File: src/rtl/dmem_pipe.sv
// dmem_pipe: single-port data memory with valid/ready requests, fixed-latency in-order responses,
// a sequential clear sweep and address range checking. Optional per-byte parity: DMEM_PARITY_EN.
module dmem_pipe #(
  parameter int DATA_W   = 32,
  parameter int DEPTH    = 32,
  parameter int ADDR_W   = 8,
  parameter int READ_LAT = 1
) (
  input  logic                  clk,
  input  logic                  reset,
  input  logic                  req_valid,
  output logic                  req_ready,
  input  logic                  req_write,
  input  logic [ADDR_W-1:0]     req_addr,
  input  logic [DATA_W-1:0]     req_wdata,
  input  logic [DATA_W/8-1:0]   req_wstrb,
  input  logic                  err_inject,
  input  logic                  clear_req,
  output logic                  busy,
  output logic                  rsp_valid,
  output logic [DATA_W-1:0]     rsp_rdata,
  output logic                  rsp_err
);

  localparam int NB = DATA_W / 8;
  localparam int CW = (DEPTH > 1) ? $clog2(DEPTH) : 1;
  localparam logic [CW-1:0]   LAST_IDX = CW'(DEPTH - 1);
  localparam logic [ADDR_W:0] DEPTH_A  = (ADDR_W + 1)'(DEPTH);

  typedef enum logic [0:0] {
    ST_CLEAR = 1'b0,
    ST_IDLE  = 1'b1
  } state_t;

  state_t              state_r;
  state_t              state_nxt_s;
  logic [CW-1:0]       cnt_r;
  logic [CW-1:0]       cnt_nxt_s;
  logic [DATA_W-1:0]   mem_r [DEPTH];

  logic                accept_s;
  logic                in_range_s;
  logic [CW-1:0]       widx_s;
  logic [DATA_W-1:0]   st0_data_s;
  logic                st0_err_s;

  logic [READ_LAT-1:0] pv_r;
  logic [READ_LAT-1:0] pe_r;
  logic [DATA_W-1:0]   pd_r [READ_LAT];

`ifdef DMEM_PARITY_EN
  logic [NB-1:0]       par_r [DEPTH];

  // Even parity of every byte of a word, one bit per byte.
  function automatic logic [NB-1:0] byte_parity(input logic [DATA_W-1:0] d);
    logic [NB-1:0] p;
    p = '0;
    for (int b = 0; b < NB; b++) begin
      p[b] = ^d[8*b +: 8];
    end
    return p;
  endfunction
`else
  logic unused_err_inject_s;
  assign unused_err_inject_s = err_inject;
`endif

  // A request colliding with clear_req is held off so the sweep always starts clean.
  assign req_ready  = (state_r == ST_IDLE) && !clear_req;
  assign busy       = (state_r == ST_CLEAR);
  assign accept_s   = req_valid && req_ready;
  assign in_range_s = ({1'b0, req_addr} < DEPTH_A);
  assign widx_s     = req_addr[CW-1:0];

  // Sweep/idle state register and clear counter.
  always_ff @(posedge clk or posedge reset) begin
    if (reset) begin
      state_r <= ST_CLEAR;
      cnt_r   <= '0;
    end else begin
      state_r <= state_nxt_s;
      cnt_r   <= cnt_nxt_s;
    end
  end

  // Next-state logic; clear_req during the sweep is ignored.
  always_comb begin
    state_nxt_s = state_r;
    cnt_nxt_s   = cnt_r;
    case (state_r)
      ST_CLEAR: begin
        if (cnt_r == LAST_IDX) begin
          state_nxt_s = ST_IDLE;
          cnt_nxt_s   = '0;
        end else begin
          state_nxt_s = ST_CLEAR;
          cnt_nxt_s   = cnt_r + CW'(1);
        end
      end
      ST_IDLE: begin
        if (clear_req) begin
          state_nxt_s = ST_CLEAR;
          cnt_nxt_s   = '0;
        end else begin
          state_nxt_s = ST_IDLE;
          cnt_nxt_s   = cnt_r;
        end
      end
      default: begin
        state_nxt_s = ST_CLEAR;
        cnt_nxt_s   = '0;
      end
    endcase
  end

  // Array write port: sweep zeroes one word per cycle, otherwise byte-masked writes.
  always_ff @(posedge clk) begin
    if (state_r == ST_CLEAR) begin
      mem_r[cnt_r] <= '0;
`ifdef DMEM_PARITY_EN
      par_r[cnt_r] <= '0;
`endif
    end else if (accept_s && req_write && in_range_s) begin
      for (int b = 0; b < NB; b++) begin
        if (req_wstrb[b]) begin
          mem_r[widx_s][8*b +: 8] <= req_wdata[8*b +: 8];
`ifdef DMEM_PARITY_EN
          par_r[widx_s][b] <= (^req_wdata[8*b +: 8]) ^ ((b == 0) && err_inject);
`endif
        end
      end
    end
  end

  // First response stage contents: read data for in-range reads, zero otherwise.
  always_comb begin
    st0_data_s = '0;
    st0_err_s  = 1'b0;
    if (accept_s) begin
      if (!in_range_s) begin
        st0_data_s = '0;
        st0_err_s  = 1'b1;
      end else if (!req_write) begin
        st0_data_s = mem_r[widx_s];
`ifdef DMEM_PARITY_EN
        st0_err_s  = |(par_r[widx_s] ^ byte_parity(mem_r[widx_s]));
`else
        st0_err_s  = 1'b0;
`endif
      end else begin
        st0_data_s = '0;
        st0_err_s  = 1'b0;
      end
    end else begin
      st0_data_s = '0;
      st0_err_s  = 1'b0;
    end
  end

  // Response shift pipeline; empty slots carry zero data so outputs idle at 0.
  always_ff @(posedge clk or posedge reset) begin
    if (reset) begin
      pv_r <= '0;
      pe_r <= '0;
      for (int i = 0; i < READ_LAT; i++) begin
        pd_r[i] <= '0;
      end
    end else begin
      pv_r[0] <= accept_s;
      pe_r[0] <= st0_err_s;
      pd_r[0] <= st0_data_s;
      for (int i = 1; i < READ_LAT; i++) begin
        pv_r[i] <= pv_r[i-1];
        pe_r[i] <= pe_r[i-1];
        pd_r[i] <= pd_r[i-1];
      end
    end
  end

  assign rsp_valid = pv_r[READ_LAT-1];
  assign rsp_err   = pe_r[READ_LAT-1];
  assign rsp_rdata = pd_r[READ_LAT-1];

endmodule

File: config.mk
export PLATFORM = ihp-sg13g2
export DESIGN_NAME = dmem_pipe
export DESIGN_NICKNAME = d
export VERILOG_FILES = /design/src/rtl/dmem_pipe.sv
export SDC_FILE = /design/constraint.sdc
export NUM_CORES = 1
export LEC_CHECK = 0
export BUFFER_PORTS_ARGS = -buffer_cell sg13g2_buf_4
export CELL_PAD_IN_SITES_DETAIL_PLACEMENT = 0
export CELL_PAD_IN_SITES_GLOBAL_PLACEMENT = 1
export CORE_MARGIN = 30
export CORE_UTILIZATION = 50
export DETAILED_ROUTE_END_ITERATION = 6
export PLACE_DENSITY = 0.85
export SYNTH_ARGS = -nofsm -noshare
export SYNTH_HDL_FRONTEND = slang
export SYNTH_SLANG_ARGS = --single-unit
File: constraint.sdc
create_clock -name clk -period 1.7 [get_ports clk]
set_input_delay 0 -clock clk [delete_from_list [all_inputs] [get_ports clk]]
set_output_delay 0 -clock clk [all_outputs]
set_load 0.02 [all_outputs]
==> metrics.md, run 1 <==
| Metric | Value |
|---|---|
| Relative slew slack | 0.7184 |
| Post-synthesis cell area | 93150 um^2 |
| Top-area cell type share of the netlist area | 0.5596 |
| Critical path arrival | 1990 ps |
| CTS Buf Count | 182 |
| Outcome | finished with violations |
| DP Wirelength | 137.6 mm |
| Most used cell, CP | buf_4 |
| CP Class | input port to flop |
| Yosys warning count | 1 |
| Slowest stage delay, CP | 580 ps |
| Post-placement cell count | 4631 |
| CTS tree | built |
| Setup crit start kind | input port |
| Starting density of the core | 0.5015 |
| Ports | 86 |
| Slowest-stage cell, CP | nor4_1 |
| Worst-Margin Slew | 706.2 ps |
| Number of max-cap violations | 0 |
| 1st-pass router iterations | 4 |
| Proportion of layout cells with a drive suffix above 1 | 0.1520 |
| Syn-to-layout area delta | 20.69% |
| Layout Cells excl Fill | 4864 |
| Cells after synthesis | 3407 |
| Drt drc | 0 |
| Skew-Pair Late Insertion Delay | 420 ps |
| Critical path fanouts, max | 8 |
| CTS Sinks | 1064 |
| Slew Viols, Final | 0 |
| Die area | 241700 um^2 |
| Seq cells post-synth | 1064 |
| Total power draw | 0.06504 W |
| Final setup vio count | 0 |
| Final net count | 4910 |
| Leak | 5491 nW |
| Synth cell types | 34 |
| Yosys top cell by area | dfrbpq_1 |
| Die height | 491.6 um |
| Row count | 114 |
| Final Cycle Share | 0.9995 |
| Pin count of the biggest net entering global routing | 17 |
| Max Root-Sink Buffers | 4 |
| Total GRT Usage | 0.09806 |
| Initial DRC count | 1468 |
| Worst Skew | 15.62 ps |
| Via count | 29826 |
| Syn avg cell area | 27.34 um^2 |
| Core Region | 185700 um^2 |
| Drt total wl | 186.8 mm |
| Sum of buffers and inverters on the critical path | 4 |
| Worst hold path type | input port to flop |
| RePlAce Congestion | 0.4873 |
| Max-fanout violation count | 1 |
| Chip Width | 491.6 um |
| TAP cells | 0 |
| Tmin final | 1699 ps |
| Antenna-violating nets left | 0 |
| H-tree Lvls | 5 |
| Vias in the first global route | 32586 |
| CTS root buf | buf_16 |
| Routed WL per cell | 38.41 um |
| Worst EP required | 1990 ps |
| GR Overflow Total | 0 |
| DR vias/cell | 6.132 |
| Failing checks | fanout limit |
| Worst path top cell family by delay | simple AND/OR/NAND/NOR gates |
| CP Capture Type | flop |
| VDD IR max | 12.53 mV |
| RSZ-0062 raised after global routing | no |
| Power Dens Cells | 578.6 nW/um^2 |
| Synth area leaders | dfrbpq_1, mux2_1, mux4_1, buf_8, buf_2 |
| Global-route wire length before repair | 270.2 mm |
| Initial antenna violation count | 0 |
| Sequential cell area fraction in the yosys report | 0.5596 |
| Crit-path cells | buf_4 > nor4_1 > or4_1 > buf_4 > buf_4 > mux2_1 > nor2_2 > buf_8 > mux2_1 |
| Clk slew on worst S/H paths | 20 ps |
| Fmax | 0.5885 GHz |
| IO buf count | 84 |
| Hold Fails Final Rpt | 0 |
-- worst register-to-register path: cells and delay by family, from the launching register on --
family | cells | stage delay [ps]
DFF | 1 | 190
muxes | 2 | 550
buffers and inverters | 2 | 350
and+or+nand+nor | 3 | 470
-- state kept, by name, indices dropped and copies added, names as in the netlist --
| name | cells |
|---|---|
| mem_r | 1024 |
| cnt_r | 5 |
| rsp_valid | 1 |
| rsp_err | 1 |
| rsp_rdata | 32 |
| state_r | 1 |
-- timing repair --
| item | CTS | global route |
|---|---|---|
| hold buffers | 36 | 0 |
| resized for setup | 35 | 17 |
| setup buffers | 1 | 8 |
| pin swaps | 1 | 6 |
| setup endpoints to repair | 933 | 447 |
| endpoints found under the hold margin | 559 | 0 |
-- power breakdown --
| group | total [W] | switching [W] | internal (W) |
|---|---|---|---|
| Combinational | 0.00708 | 0.00345 | 0.00362 |
| Clock | 0.0238 | 0.00782 | 0.0160 |
| Sequential | 0.0341 | 0.0000813 | 0.0341 |
-- final timing paths --
| check | startpoint | to | slack (ps) | cells after the start |
|---|---|---|---|---|
| setup / recovery | req_wstrb[0] | mem_r[12][7]$_DFFE_PP_ | 0.8 | 9 |
| hold / removal | req_addr[4] | rsp_rdata[4]$_DFF_PP0_ | 110 | 5 |
| setup reg to reg | state_r$_DFF_PP0_ | mem_r[4][3]$_DFFE_PP_ | 20 | 7 |
| hold reg to reg | mem_r[27][10]$_DFFE_PP_ | mem_r[27][10]$_DFFE_PP_ | 310 | 1 |
| max in group asynchronous | reset | rsp_rdata[5]$_DFF_PP0_ | 880 | 4 |
| min in group asynchronous | reset | rsp_rdata[14]$_DFF_PP0_ | 410 | 3 |
-- synth_stat cells --
cell and count:
inv_4 1, dfrbpq_1 1064, nor3_2 24, buf_1 50
o21ai_1 68, nor2_1 48, inv_1 11, nand2b_1 56
mux2_1 1072, nand2_1 56, nor4_1 21, a221oi_1 23
or2_1 42, nor2b_1 18, buf_16 4, buf_2 182
nand4_1 1, or4_1 2, nor3_1 18, or3_1 6
a21oi_2 8, nand3b_1 7, and3_1 3, a21oi_1 19
nand3_1 13, mux4_1 265, buf_8 89, nor2_2 47
a22oi_1 19, nor4_2 3, and2_1 49, buf_4 111
a21o_1 6, tiehi 1
-- through the flow --
stage                 util  setup TNS, ps  instance area [um^2]  hold slack (ps)  setup WS, ps
floorplan                -              0                100600            156.5         166.0
global placement    0.5550        -246180                103100            233.8        -368.9
detailed placement  0.5551        -261580                103100            234.6        -377.2
CTS                 0.6045              0                112300            6.883         1.994
global route        0.6052              0                112400            66.82        0.8638
finish              0.6053              0                112400            108.1        0.8418
-- layer usage --
metal   vias up  wire (um)  global-route usage
Metal3      412      86380              0.1668
Metal4        4       3650            0.002441
Metal5        -         34                   0
Metal1    15339          -                   -
Metal2    14071      96770              0.2286
-- cell type report --
type | count | area, um^2
clock buffer | 187 | 8482
fill | 8493 | 73320
tie | 1024 | 7432
timing repair buffer | 682 | 9201
antenna | 1 | 5.443
inverter | 12 | 70.76
sequential | 1064 | 52120
multi-input combinational | 1894 | 35110
-- placed cells by master (no fill, tap or decap), types with 17 or more instances in the layout --
cell type | synthesis | layout
o21ai_1 | 68 | 68
nor3_2 | 24 | 24
a221oi_1 | 23 | 23
and2_2 | 0 | 17
nor4_1 | 21 | 20
buf_16 | 4 | 187
nor2_2 | 47 | 49
dlygate4sd3_1 | 0 | 36
nor3_1 | 18 | 18
dfrbpq_1 | 1064 | 1064
nor2_1 | 48 | 46
and2_1 | 49 | 32
a21oi_1 | 19 | 18
tiehi | 1 | 1024
nand2_1 | 56 | 56
buf_8 | 89 | 163
or2_1 | 42 | 39
mux2_1 | 1072 | 1069
a22oi_1 | 19 | 19
nand2b_1 | 56 | 56
buf_1 | 50 | 204
mux4_1 | 265 | 265
buf_4 | 111 | 139
nor2b_1 | 18 | 18
buf_2 | 182 | 140
-- logic make-up after synthesis --
family / after synthesis / share of synthesized area
AO/OA/AOI/OAI: 143 / 0.01633
other: 1 / 0.00007791
multiplexers: 1337 / 0.3172
AND/OR/NAND/NOR: 414 / 0.04266
flip-flops: 1064 / 0.5596
buffers and inverters: 448 / 0.06416
Note: power is estimated with default switching activity, not from simulation.
==> inputs of run 2 (changes only) <==
--- a/config.mk
+++ b/config.mk
@@ -5,9 +5,11 @@
 export SDC_FILE = /design/constraint.sdc
 export NUM_CORES = 1
 export LEC_CHECK = 0
+export ABC_CLOCK_PERIOD_IN_PS = 1700
 export BUFFER_PORTS_ARGS = -buffer_cell sg13g2_buf_4
 export CELL_PAD_IN_SITES_DETAIL_PLACEMENT = 0
 export CELL_PAD_IN_SITES_GLOBAL_PLACEMENT = 1
+export CORE_ASPECT_RATIO = 1.4
 export CORE_MARGIN = 30
 export CORE_UTILIZATION = 50
 export DETAILED_ROUTE_END_ITERATION = 6
==> metrics.md, run 2 (synthesized netlist as in run 1, its figures left out) <==
| Metric | Value |
|---|---|
| Outcome | finished with violations |
| Failing checks | fanout limit |
| RePlAce Congestion | 0.4899 (+0.53%) |
| CTS tree | built |
| Die area | 242400 um^2 (+0.30%) |
| Most common cell after layout, fill and taps aside | dfrbpq_1 |
| TAP cells | 0 (unchanged) |
| Fmax | 0.5936 GHz (+0.86%) |
| Die height | 570.7 um (+16%) |
| CP Capture Type | flop |
| Power Dens Cells | 568.9 nW/um^2 (-1.7%) |
| Skew-Pair Late Insertion Delay | 430 ps (about the same) |
| Ports | 86 (unchanged) |
| Worst path top cell family by delay | buffers and inverters |
| Metal2 wire length | 102.1 mm (+5.5%) |
| Number of max-cap violations | 0 (unchanged) |
| Max reg flops | 1024 (unchanged) |
| Max-fanout violation count | 2 (+1) |
| CP Class | flop to flop |
| Worst Skew | 27.69 ps (+12.07 ps) |
| Final net count | 4958 (+0.98%) |
| Worst hold path type | input port to flop |
| Most flops, register | mem_r |
| Most frequent cells in the layout | dfrbpq_1, mux2_1, tiehi |
| Total GRT Usage | 0.09887 (+0.0008101) |
| Drt total wl | 187.3 mm (+0.24%) |
| Initial antenna violation count | 1 (+1) |
| Slowest-stage cell, CP | or4_1 |
| RSZ-0062 raised after global routing | no |
| CTS Buf Count | 182 (unchanged) |
| Worst-Margin Slew | 496.0 ps (-210.2 ps) |
| Critical path fanouts, max | 8 (unchanged) |
| Worst EP required | 2000 ps (about the same) |
| Slew Viols, Final | 0 (unchanged) |
| CTS root buf | buf_16 |
| Setup crit start kind | flop |
| Pin count of the biggest net entering global routing | 17 (unchanged) |
| VDD IR max | 11.45 mV (-8.6%) |
| DR vias/cell | 6.173 (+0.67%) |
| Final setup vio count | 0 (unchanged) |
| Core Region | 185900 um^2 (about the same) |
| Crit-path cells | nand3b_1 > or4_1 > buf_4 > buf_1 > mux2_1 > buf_2 > or2_1 > buf_4 > mux2_1 |
| GR Overflow Total | 0 (unchanged) |
| Metal4 wire length | 4.713 mm (+29%) |
| Final Util | 0.6146 (+0.009347) |
| Clk slew on worst S/H paths | 30 ps (about the same) |
| Vias in the first global route | 32368 (-0.67%) |
| Drt drc | 0 (unchanged) |
| Leak | 5444 nW (-0.86%) |
| Syn-to-layout area delta | 22.66% |
| Wire length on Metal3 | 80.38 mm (-6.9%) |
| Final Cycle Share | 0.9909 (-0.008558) |
| Antenna-violating nets left | 0 (unchanged) |
| 1st-pass router iterations | 5 (+1) |
| H-tree Lvls | 5 (unchanged) |
| Relative slew slack | 0.8022 (+0.08384) |
| Starting density of the core | 0.5010 (about the same) |
| Via count | 30323 (+1.7%) |
| Tmin final | 1685 ps (-14.55 ps) |
| Slowest stage delay, CP | 250 ps (-330 ps) |
| Final hold slack | 115.3 ps (+7.252 ps) |
| Proportion of layout cells with a drive suffix above 1 | 0.1576 (+0.005642) |
| Hold Fails Final Rpt | 0 (unchanged) |
| Global-route wire length before repair | 269.0 mm (-0.42%) |
| Max Root-Sink Buffers | 4 (unchanged) |
| IO buf count | 84 (unchanged) |
| DP Wirelength | 138.8 mm (+0.86%) |
| Routed WL per cell | 38.13 um (-0.74%) |
| Chip Width | 424.8 um (-14%) |
| Critical path arrival | 1990 ps (about the same) |
| CTS Sinks | 1064 (unchanged) |
| Row count | 135 (+18%) |
| Initial DRC count | 1695 (+15%) |
| Sum of buffers and inverters on the critical path | 4 (unchanged) |
## run 2: cell count changes in the layout (fill, tap and decap cells not counted), sizes merged
cell	change
dlygate4sd3	+2
buf	+46
## run 2: layer usage
layer,up-vias,GRT usage,part of all wire
Metal3,471,0.1557,0.43
Metal1,15457,-,-
Metal4,12,0.002105,0.025
Metal2,14383,0.2458,0.55
Metal5,-,0,0.00042
## run 2: worst reg2reg max path, stage by stage (launching register included)
cell,delay (ps)
dfrbpq_1,180
nand3b_1,120
or4_1,250
buf_4,120
buf_1,120
mux2_1,180
buf_2,130
or2_1,130
buf_4,170
mux2_1,190
## run 2: final cells by class
| type | instances | area [um^2] |
|---|---|---|
| fillers | 8384 | 71650 |
| flip-flops and latches | 1064 | 52120 |
| multi-input cells | 1894 | 35080 |
| repair buffers | 730 | 11070 |
| clock buffers | 187 | 8482 |
| tie cells | 1024 | 7432 |
| inverters | 12 | 70.76 |
| diodes | 1 | 5.443 |
## run 2: metrics by stage
step | setup TNS, ps | total power [W] | worst slack (ps) | cells | cell area, um^2
6_report | 0 | 0.06500 | 15.39 | 4912 | 114300
5_1_grt | 0 | 0.06630 | 11.04 | 4911 | 114300
4_1_cts | 0 | 0.06497 | 11.93 | 4908 | 114100
3_5_place_dp | -30180 | 0.04129 | -159.2 | 4682 | 105000
3_3_place_gp | -17920 | 0.04127 | -121.6 | 4682 | 105000
2_1_floorplan | 0 | 0.03968 | 166.0 | 4430 | 100600
## run 2: timing repair
action	4_1_cts	5_1_grt
endpoints found under the hold margin	785	0
setup buffers	1	4
setup endpoints to repair	491	304
hold buffers	38	0
resized for setup	3	28
pin swaps	1	2
## run 2: path summary, 6_finish.rpt
| path | slack [ps] | start | end | depth (start not counted) |
|---|---|---|---|---|
| setup / recovery | 20 | state_r$_DFF_PP0_ | mem_r[20][16]$_DFFE_PP_ | 9 |
| max in group asynchronous | 810 | reset | rsp_rdata[6]$_DFF_PP0_ | 5 |
| min in group asynchronous | 310 | reset | rsp_rdata[8]$_DFF_PP0_ | 3 |
| setup reg to reg | 20 | state_r$_DFF_PP0_ | mem_r[20][16]$_DFFE_PP_ | 9 |
| hold reg to reg | 310 | mem_r[2][30]$_DFFE_PP_ | mem_r[2][30]$_DFFE_PP_ | 1 |
| hold / removal | 120 | req_write | rsp_rdata[4]$_DFF_PP0_ | 4 |
## run 2: where the power goes
group          switching, W  internal (W)
clock               0.00779        0.0160
sequential        0.0000704        0.0341
combinational       0.00344       0.00363
==> inputs of run 3 (changes only) <==
--- a/config.mk
+++ b/config.mk
@@ -5,7 +5,7 @@
 export SDC_FILE = /design/constraint.sdc
 export NUM_CORES = 1
 export LEC_CHECK = 0
-export ABC_CLOCK_PERIOD_IN_PS = 1700
+export ABC_CLOCK_PERIOD_IN_PS = 2140
 export BUFFER_PORTS_ARGS = -buffer_cell sg13g2_buf_4
 export CELL_PAD_IN_SITES_DETAIL_PLACEMENT = 0
 export CELL_PAD_IN_SITES_GLOBAL_PLACEMENT = 1
==> constraint.sdc (replaced) <==
create_clock -name clk -period 2.14 [get_ports clk]
set_input_delay 0 -clock clk [delete_from_list [all_inputs] [get_ports clk]]
set_output_delay 0 -clock clk [all_outputs]
set_load 0.02 [all_outputs]
==> metrics.md, run 3 (synthesized netlist as in run 1, its figures left out) <==
| Metric | Value |
|---|---|
| Outcome | finished with violations |
| Failing checks | fanout limit |
| Routed WL per cell | 38.67 um (+1.4%) |
| CP Capture Type | flop |
| Most flops, register | mem_r |
| Die area | 242400 um^2 (unchanged) |
| DP Wirelength | 137.6 mm (-0.88%) |
| Initial DRC count | 1564 (-7.7%) |
| Antenna-violating nets left | 0 (unchanged) |
| Slowest-stage cell, CP | mux2_1 |
| Clk slew on worst S/H paths | 30 ps (about the same) |
| RSZ-0062 raised after global routing | no |
| Final setup vio count | 0 (unchanged) |
| Tmin final | 2089 ps (+404.2 ps) |
| Final net count | 4860 (-2.0%) |
| Core Region | 185900 um^2 (unchanged) |
| Power Dens Cells | 458.2 nW/um^2 (-19%) |
| Crit-path cells | nand3b_1 > or4_1 > buf_4 > mux2_1 > or2_1 > mux2_1 |
| Setup TNS | 0 ps (unchanged) |
| Skew-Pair Late Insertion Delay | 420 ps (about the same) |
| RePlAce Congestion | 0.4867 (-0.65%) |
| Global-route wire length before repair | 267.8 mm (-0.44%) |
| Starting density of the core | 0.5010 (unchanged) |
| Die height | 570.7 um (unchanged) |
| Most frequent cells in the layout | mux2_1, dfrbpq_1, tiehi |
| Initial antenna violation count | 1 (unchanged) |
| Worst EP required | 2430 ps (+430 ps) |
| VDD IR max | 15.17 mV (+33%) |
| Number of max-cap violations | 0 (unchanged) |
| Setup crit start kind | flop |
| CP Class | flop to flop |
| Post-placement cell count | 4586 (-2.1%) |
| Slowest stage delay, CP | 440 ps (+190 ps) |
| Worst-Margin Slew | 751.6 ps (+255.6 ps) |
| TAP cells | 0 (unchanged) |
| Fmax | 0.4787 GHz (-19%) |
| Total power draw | 0.05095 W (-22%) |
| Final Cell Area | 111200 um^2 (-2.7%) |
| Vias in the first global route | 32159 (-0.65%) |
| Slew Viols, Final | 0 (unchanged) |
| Max reg flops | 1024 (unchanged) |
| Row count | 135 (unchanged) |
| Hold Fails Final Rpt | 0 (unchanged) |
| Pin count of the biggest net entering global routing | 17 (unchanged) |
| Worst Skew | 21.74 ps (-5.951 ps) |
| Drt drc | 0 (unchanged) |
| Final Cycle Share | 0.9761 (-0.01488) |
| IO buf count | 84 (unchanged) |
| Most used cell, CP | mux2_1 |
| Critical path fanouts, max | 8 (unchanged) |
| Critical path arrival | 2380 ps (+390 ps) |
| GR Overflow Total | 0 (unchanged) |
| Post-Place Setup Slack | 48.34 ps (+207.5 ps) |
| Leak | 5547 nW (+1.9%) |
| Max Root-Sink Buffers | 4 (unchanged) |
| CTS root buf | buf_16 |
| Relative slew slack | 0.7003 (-0.1019) |
| Via count | 29960 (-1.2%) |
| CTS Buf Count | 182 (unchanged) |
| Most common cell after layout, fill and taps aside | mux2_1 |
| Placed inst area | 102000 um^2 (-2.8%) |
| CTS Sinks | 1064 (unchanged) |
| Max-fanout violation count | 1 (-1) |
| Drt total wl | 186.1 mm (-0.61%) |
| H-tree Lvls | 5 (unchanged) |
| Layout Cells excl Fill | 4813 (-2.0%) |
| Post-route setup slack | 51.21 ps (+35.82 ps) |
| Syn-to-layout area delta | 19.36% |
| Worst hold path type | input port to flop |
| # diodes | 0 (-1) |
| # fillers | 8605 (+2.6%) |
| Chip Width | 424.8 um (unchanged) |
| DR vias/cell | 6.225 (+0.84%) |
| Footprint of the multi-input gates | 35060 um^2 (about the same) |
| 1st-pass router iterations | 5 (unchanged) |
| CTS tree | built |
| Total GRT Usage | 0.09839 (-0.0004814) |
| Register area | 52120 um^2 (unchanged) |
| Ports | 86 (unchanged) |
| Proportion of layout cells with a drive suffix above 1 | 0.1378 (-0.01985) |
-- run 3: changes by cell type in the layout (fill, tap and decap cells not counted), moves of 7 or more --
cell / change
buf_8: -122
buf_2: +54
buf_4: -29
mux2_1: +10
mux2_2: -10
buf_1: +8
or2_1: -7
or2_2: +7
-- run 3: what timing repair did --
item / 4_1_cts / 5_1_grt
hold endpoints to repair: 742 / 0
hold buffers: 34 / 0
setup buffers: 0 / 6
setup endpoints to repair: 0 / 47
resized for setup: 0 / 8
-- run 3: power breakdown --
part           internal [W]  switching, W  total (W)
combinational       0.00228       0.00265    0.00493
sequential           0.0271     0.0000601     0.0271
clock                0.0127       0.00618     0.0189
-- run 3: stage by stage --
| stage | util | hold WS [ps] |
|---|---|---|
| finish | 0.5981 | 118.9 |
| global route | 0.5981 | 14.42 |
| CTS | 0.5975 | 31.74 |
| detailed placement | 0.5489 | 234.1 |
| global placement | 0.5489 | 234.8 |
| floorplan | - | 156.5 |
-- run 3: per-layer routing --
metal | global-route usage | routed length [um] | share of wire | up-vias
Metal4 | 0.003457 | 5050 | 0.027 | 10
Metal3 | 0.1576 | 81280 | 0.44 | 546
Metal2 | 0.2399 | 99720 | 0.54 | 14120
Metal1 | - | - | - | 15284
Metal5 | 0 | 70 | 0.00038 | -
-- run 3: path summary, 6_finish.rpt --
check                                        start  cells after the start  slack (ps)                      end
max in group asynchronous                    reset                      4        1420   rsp_rdata[2]$_DFF_PP0_
setup / recovery                 state_r$_DFF_PP0_                      6          50   mem_r[20][3]$_DFFE_PP_
setup reg to reg                 state_r$_DFF_PP0_                      6          50   mem_r[20][3]$_DFFE_PP_
min in group asynchronous                    reset                      2         390     cnt_r[0]$_DFFE_PP0P_
hold reg to reg            mem_r[19][24]$_DFFE_PP_                      1         310  mem_r[19][24]$_DFFE_PP_
hold / removal                         req_addr[4]                      3         120  rsp_rdata[24]$_DFF_PP0_
-- run 3: final cells by class --
type	instances	area share
Sequential cell	1064	0.4688
Multi-Input combinational cell	1894	0.3153
Clock buffer	187	0.07629
Timing Repair Buffer	632	0.07217
Tie cell	1024	0.06684
Inverter	12	0.0006364
-- run 3: critical path: cells and delay by family, from the launching register on --
kind                   cells  cell delay, ps
and+or+nand+nor            3             890
muxes                      2             680
DFF                        1             260
buffers and inverters      1             150
